<file path="src/rtl/id_pkg.sv">
// Shared decode-stage definitions: branch types, in_ctrl layout, extend modes.
package id_pkg;

  localparam int unsigned CTRL_W = 7;

  localparam logic [2:0] BR_NONE = 3'd0;
  localparam logic [2:0] BR_BEQ  = 3'd1;
  localparam logic [2:0] BR_BNE  = 3'd2;
  localparam logic [2:0] BR_BLEZ = 3'd3;
  localparam logic [2:0] BR_BGTZ = 3'd4;
  localparam logic [2:0] BR_BLTZ = 3'd5;
  localparam logic [2:0] BR_BGEZ = 3'd6;
  localparam logic [2:0] BR_RSVD = 3'd7;

  localparam int unsigned CTRL_EXSIGN  = 0;
  localparam int unsigned CTRL_EXTOP   = 1;
  localparam int unsigned CTRL_BT_LSB  = 2;
  localparam int unsigned CTRL_NPC_GPR = 5;
  localparam int unsigned CTRL_JMP     = 6;

  localparam logic [1:0] EXT_NONE = 2'd0;
  localparam logic [1:0] EXT_ZERO = 2'd1;
  localparam logic [1:0] EXT_SIGN = 2'd2;

  typedef struct packed {
    logic       jmp;
    logic       npc_from_gpr;
    logic [2:0] branch_type;
    logic       extop;
    logic       exsign;
  } id_ctrl_t;

  function automatic logic [1:0] ext_mode(input logic extop, input logic exsign);
    if (!extop) return EXT_NONE;
    return exsign ? EXT_SIGN : EXT_ZERO;
  endfunction

endpackage

</file>
<file path="src/rtl/id_regfile.sv">
// GPR file: two combinational read ports, one write port, write-to-read bypass.
module id_regfile #(
  parameter  int unsigned XLEN = 32,
  parameter  int unsigned NREG = 32,
  localparam int unsigned AW   = $clog2(NREG)
) (
  input  logic            clk,
  input  logic            rst,
  input  logic [AW-1:0]   ra1,
  input  logic [AW-1:0]   ra2,
  output logic [XLEN-1:0] rd1,
  output logic [XLEN-1:0] rd2,
  input  logic            we,
  input  logic [AW-1:0]   wa,
  input  logic [XLEN-1:0] wd
);

  logic [XLEN-1:0] mem [NREG];
  logic            wr_en;

  assign wr_en = we && (wa != '0);

  always_ff @(posedge clk or negedge rst) begin
    if (!rst) begin
      for (int i = 0; i < int'(NREG); i++) mem[i] <= '0;
    end else if (wr_en) begin
      mem[wa] <= wd;
    end
  end

  // A write landing this cycle is visible to the reader immediately.
  always_comb begin
    rd1 = mem[ra1];
    rd2 = mem[ra2];
    if (wr_en && wa == ra1) rd1 = wd;
    if (wr_en && wa == ra2) rd2 = wd;
    if (ra1 == '0) rd1 = '0;
    if (ra2 == '0) rd2 = '0;
  end

endmodule

</file>
<file path="src/rtl/id_stage_pipe.sv">
// MIPS decode stage: forwarded register read, immediate, load-use stall, ID/EX register.
// Optional early branch/jump resolution in ID under `define ID_EARLY_BRANCH_EN.
module id_stage_pipe
  import id_pkg::*;
#(
  parameter  int unsigned XLEN   = 32,
  parameter  int unsigned NREG   = 32,
  parameter  int unsigned NFWD   = 2,
  parameter  int unsigned PASS_W = 20,
  localparam int unsigned RA_W   = $clog2(NREG)
) (
  input  logic                 clk,
  input  logic                 rst,
  input  logic                 flush,
  input  logic                 in_valid,
  output logic                 in_ready,
  input  logic [31:0]          in_pc,
  input  logic [31:0]          in_instr,
  input  logic [CTRL_W-1:0]    in_ctrl,
  input  logic [PASS_W-1:0]    in_pass,
  input  logic                 wb_we,
  input  logic [RA_W-1:0]      wb_rw,
  input  logic [XLEN-1:0]      wb_wd,
  input  logic [NFWD-1:0]      fwd_valid,
  input  logic [NFWD*RA_W-1:0] fwd_rw,
  input  logic [NFWD*XLEN-1:0] fwd_wd,
  input  logic                 hz_load,
  input  logic [RA_W-1:0]      hz_rw,
  output logic                 out_valid,
  input  logic                 out_ready,
  output logic [31:0]          out_pc,
  output logic [31:0]          out_instr,
  output logic [XLEN-1:0]      out_rd1,
  output logic [XLEN-1:0]      out_rd2,
  output logic [XLEN-1:0]      out_imm,
  output logic [PASS_W-1:0]    out_pass,
  output logic                 redirect_valid,
  output logic [31:0]          redirect_pc
);

  id_ctrl_t        ctrl;
  logic [RA_W-1:0] rs, rt;
  logic [XLEN-1:0] rf_rd1, rf_rd2;
  logic [XLEN-1:0] opa, opb;
  logic [XLEN-1:0] imm;
  logic            hazard;
  logic            accept;

  assign ctrl = id_ctrl_t'(in_ctrl);
  assign rs   = in_instr[21 +: RA_W];
  assign rt   = in_instr[16 +: RA_W];

  id_regfile #(
    .XLEN (XLEN),
    .NREG (NREG)
  ) u_regfile (
    .clk (clk),
    .rst (rst),
    .ra1 (rs),
    .ra2 (rt),
    .rd1 (rf_rd1),
    .rd2 (rf_rd2),
    .we  (wb_we),
    .wa  (wb_rw),
    .wd  (wb_wd)
  );

  // Walk oldest to youngest so the lowest matching index wins; WB bypass lives in the regfile.
  always_comb begin
    opa = rf_rd1;
    opb = rf_rd2;
    for (int i = int'(NFWD) - 1; i >= 0; i--) begin
      if (fwd_valid[i] && fwd_rw[i*RA_W +: RA_W] == rs) opa = fwd_wd[i*XLEN +: XLEN];
      if (fwd_valid[i] && fwd_rw[i*RA_W +: RA_W] == rt) opb = fwd_wd[i*XLEN +: XLEN];
    end
    if (rs == '0) opa = '0;
    if (rt == '0) opb = '0;
  end

  always_comb begin
    imm = '0;
    unique case (ext_mode(ctrl.extop, ctrl.exsign))
      EXT_SIGN: imm = {{(XLEN-16){in_instr[15]}}, in_instr[15:0]};
      EXT_ZERO: imm = {{(XLEN-16){1'b0}}, in_instr[15:0]};
      default:  imm = '0;
    endcase
  end

  assign hazard   = hz_load && (hz_rw != '0) && (hz_rw == rs || hz_rw == rt);
  assign in_ready = !flush && !hazard && (!out_valid || out_ready);
  assign accept   = in_valid && in_ready;

`ifdef ID_EARLY_BRANCH_EN
  logic        taken;
  logic [31:0] pc_plus4, br_target, j_target;

  assign pc_plus4  = in_pc + 32'd4;
  assign br_target = pc_plus4 + {{14{in_instr[15]}}, in_instr[15:0], 2'b00};
  assign j_target  = {pc_plus4[31:28], in_instr[25:0], 2'b00};

  always_comb begin
    taken = 1'b0;
    unique case (ctrl.branch_type)
      BR_BEQ:  taken = (opa == opb);
      BR_BNE:  taken = (opa != opb);
      BR_BLEZ: taken = opa[XLEN-1] || (opa == '0);
      BR_BGTZ: taken = !opa[XLEN-1] && (opa != '0);
      BR_BLTZ: taken = opa[XLEN-1];
      BR_BGEZ: taken = !opa[XLEN-1];
      default: taken = 1'b0;
    endcase
  end

  assign redirect_valid = accept && (ctrl.jmp || ctrl.npc_from_gpr || taken);
  assign redirect_pc    = ctrl.npc_from_gpr ? opa[31:0] :
                          ctrl.jmp          ? j_target  : br_target;
`else
  logic unused_ctrl;

  // Control flow is resolved in EX from out_instr/out_pass in this build.
  assign unused_ctrl    = ^{ctrl.jmp, ctrl.npc_from_gpr, ctrl.branch_type};
  assign redirect_valid = 1'b0;
  assign redirect_pc    = 32'd0;
`endif

  always_ff @(posedge clk or negedge rst) begin
    if (!rst) begin
      out_valid <= 1'b0;
      out_pc    <= '0;
      out_instr <= '0;
      out_rd1   <= '0;
      out_rd2   <= '0;
      out_imm   <= '0;
      out_pass  <= '0;
    end else if (flush) begin
      out_valid <= 1'b0;
    end else if (accept) begin
      out_valid <= 1'b1;
      out_pc    <= in_pc;
      out_instr <= in_instr;
      out_rd1   <= opa;
      out_rd2   <= opb;
      out_imm   <= imm;
      out_pass  <= in_pass;
    end else if (out_valid && out_ready) begin
      out_valid <= 1'b0;
    end
  end

endmodule

</file>
<file path="config.mk">
export PLATFORM = asap7
export DESIGN_NAME = id_stage_pipe
export DESIGN_NICKNAME = d
export VERILOG_FILES = /design/src/rtl/id_pkg.sv /design/src/rtl/id_regfile.sv /design/src/rtl/id_stage_pipe.sv
export SDC_FILE = /design/constraint.sdc
export NUM_CORES = 2
export LEC_CHECK = 0
export BUFFER_PORTS_ARGS = -buffer_cell BUFx2_ASAP7_75t_R
export CAP_MARGIN = 10
export CORE_AREA = 1 1 66.5 66.7
export CORNER = WC
export DETAILED_ROUTE_END_ITERATION = 8
export DIE_AREA = 0 0 67.5 67.7
export PLACE_DENSITY = 0.43
export SYNTH_ARGS = -nofsm -noshare
export SYNTH_HDL_FRONTEND = slang
export SYNTH_HIERARCHICAL = 1
export SYNTH_MINIMUM_KEEP_SIZE = 0
export SYNTH_SLANG_ARGS = --single-unit
</file>
<file path="constraint.sdc">
# times in ps, capacitances in fF
create_clock -name clk -period 693 [get_ports clk]
set_input_delay 69.3 -clock clk [delete_from_list [all_inputs] [get_ports clk]]
set_output_delay 69.3 -clock clk [all_outputs]
set_load 0.5 [all_outputs]
</file>
==> flow_metrics.env <==
export IMPL_hold_ws_ps=29.27
export IMPL_via_per_inst=8.408
export IMPL_period_needed_ps=575.0
export IMPL_tightest_slew_ps=287.1
export IMPL_ys_warn_count=33
export IMPL_drc=0
export IMPL_clock_latency_ps=176
export IMPL_ys_seq_area_frac=0.4113
export IMPL_num_rows=243
export IMPL_clockBufferDepth=4
export IMPL_finalPower_mw=5.559
export IMPL_grt_pass1_vias=73810
export IMPL_die_area_um2=4570
export IMPL_detail_route_wl_per_cell_um=3.953
export IMPL_hp_class="primary input to flop"
export IMPL_setup_viol=0
export IMPL_fin_util=0.2852
export IMPL_total_leakage_power_nw=11300
export IMPL_synthCells=8268
export IMPL_cts_made_buffers=78
export IMPL_diodes=0
export IMPL_powerDensity_nw_per_um2=4539
export IMPL_finalHoldViolCount=0
export IMPL_critPathLaunchType="primary input"
export IMPL_area_growth_pct=14.74
export IMPL_port_buffers=392
export IMPL_layout_nets=10230
export IMPL_ys_types=42
export IMPL_fin_tns_setup_ps=0
export IMPL_hold_buffers=547
export IMPL_synth_seq_cells=1158
export IMPL_gp_congestion=0.5897
export IMPL_vdd_drop_max_mv=1.881
export IMPL_cp_max_fo=15
export IMPL_finalNonFillerCells=10790
export IMPL_dpl_cell_area_um2=1144
export IMPL_cts_htree_levels=3
export IMPL_maxCapViolCount=0
export IMPL_timing_final_crit_share=0.8298
export IMPL_rsz0062_at_grt="false"
export IMPL_final_setup_worst_slack_ps=118.0
export IMPL_status="finished, final reports clean"
export IMPL_die_height_um=67.70
export IMPL_cp_end_kind="output pin"
export IMPL_hpwl_mm=28.28
export IMPL_core_area_um2=4294
export IMPL_drive_gt1_frac=0.2991
export IMPL_arrival_ps=506
export IMPL_grt_pass1_wl_mm=56.90
export IMPL_first_pass_iters=4
export IMPL_ios=431
export IMPL_grt_total_usage=0.1071
export IMPL_synth_top_area_frac=0.4113
export IMPL_drtIter0Drc=2646
export IMPL_overflow=0
export IMPL_worst_slew_margin_rel=0.1027
export IMPL_finalClockSkew_ps=17.46
export IMPL_die_w_um=67.50
export IMPL_fin_area_um2=1225
export IMPL_place_ws_ps=12.18
export IMPL_cts_tree="done"
export IMPL_vias=90750
export IMPL_avgSynthCellArea_um2=0.1291
export IMPL_dp_cells=10110
export IMPL_clk_pin_slew_ps=22
export IMPL_finalMaxSlewViolations=0
export IMPL_ys_top_cells_by_area="DFFASRHQNx1, AO21x1, OA211x2"
export IMPL_drt_total_wl_mm=42.67
export IMPL_max_freq_mhz=1739
export IMPL_cp_required_ps=624
export IMPL_crit_type="primary input to output pin"
export IMPL_yosysTopAreaCell="DFFASRHQNx1"
export IMPL_grt_max_degree=78
export IMPL_cts_setup_buffers=0
export IMPL_initial_core_util=0.2486
export IMPL_cts_root_buf="BUFx16f"
export IMPL_synthesis_area_um2=1067
export IMPL_numClockSinks=1158
export IMPL_antenna_left=0
-- worst max-delay path: stages --
cell,delay (ps)
BUFx2,65
BUFx2,70
XOR2x2,48
OR5x1,64
AO21x2,72
OA211x2,77
BUFx2,31
-- routing by layer --
metal / global-route usage / up-vias / wire length [um] / share of wire
M5: 0.01305 / 2 / 749 / 0.018
M3: 0.2203 / 6464 / 20640 / 0.48
M4: 0.03376 / 440 / 4649 / 0.11
M7: 0 / - / 0 / 0
M2: 0.2544 / 53730 / 16640 / 0.39
M6: 0 / 0 / 0 / 0
M1: - / 30120 / - / -
-- cells by family after synthesis --
family / count (synthesis) / share of synthesized area
AOI/OAI and AO/OA: 2791 / 0.2718
and+or+nand+nor: 2531 / 0.2099
buffers and inverters: 1752 / 0.1020
DFF: 1158 / 0.4113
xor gates and xnor gates: 33 / 0.004959
other: 3 / 0.0001229
-- cell usage after synthesis (all sizes together) --
cell,instances
OA22,3
DFFASRHQN,1158
AO22,9
NOR3,3
AOI221,2
AND3,176
OAI21,73
AND5,1
BUF,930
TIELO,1
AND4,24
AND2,91
AOI22,1
XOR2,16
OA21,304
AOI21,2
OA222,2
TIEHI,2
OR3,66
INV,822
AO31,3
OA33,20
AO21,1284
AO32,113
NOR2,1048
XNOR2,17
OA31,17
AO222,2
OR5,11
OR2,138
NAND2,867
OR4,105
NAND3,1
OA211,850
AO221,106
-- state kept, by name, indices dropped and copies added (netlist names) --
register       cells
out_instr         32
out_valid          1
out_rd1           32
u_regfile/mem    992
out_pass          20
out_rd2           32
out_imm           17
out_pc            32
-- path summary, 6_finish.rpt --
path	start	end	slack, ps	depth (start not counted)
worst max-delay path	in_instr[19]	in_ready	118	7
worst min-delay path	wb_wd[22]	out_rd2[22]	29	4
worst max register to register	u_regfile/mem[160]	out_rd2[0]	124	9
worst min register to register	out_rd2[22]	out_rd2[22]	99	2
max in group asynchronous	rst	u_regfile/mem[266]	356	8
min in group asynchronous	rst	out_pc[25]	44	6
-- cells in the final DEF, fill, tap and decap left out, types with 106 or more instances in the layout --
cell and n:
AO21x1 1283, DFFASRHQNx1 1158, OA211x2 850, NAND2x1 866
INVx1 814, BUFx6f 127, OR2x2 138, OA21x2 304
TIEHIx1 1158, AO221x1 106, AND3x1 176, BUFx2 1123
AO32x1 113, NOR2x1 1048
-- cell type report --
type / instances / area (um^2)
flip-flops and latches: 1158 / 439.0
multi-input cells: 5355 / 519.4
fillers: 19720 / 3069
clock buffers: 112 / 37.98
clock inverters: 22 / 2.202
tie cells: 1191 / 52.09
well taps: 731 / 21.32
inverters: 822 / 36.29
repair buffers: 1403 / 116.4
-- report_power, final --
group / internal [mW] / total, mW / switching (mW)
logic: 0.921 / 1.70 / 0.771
clock network: 0.972 / 1.59 / 0.619
registers: 1.91 / 2.27 / 0.357
Power figures use the tool's default switching activity.
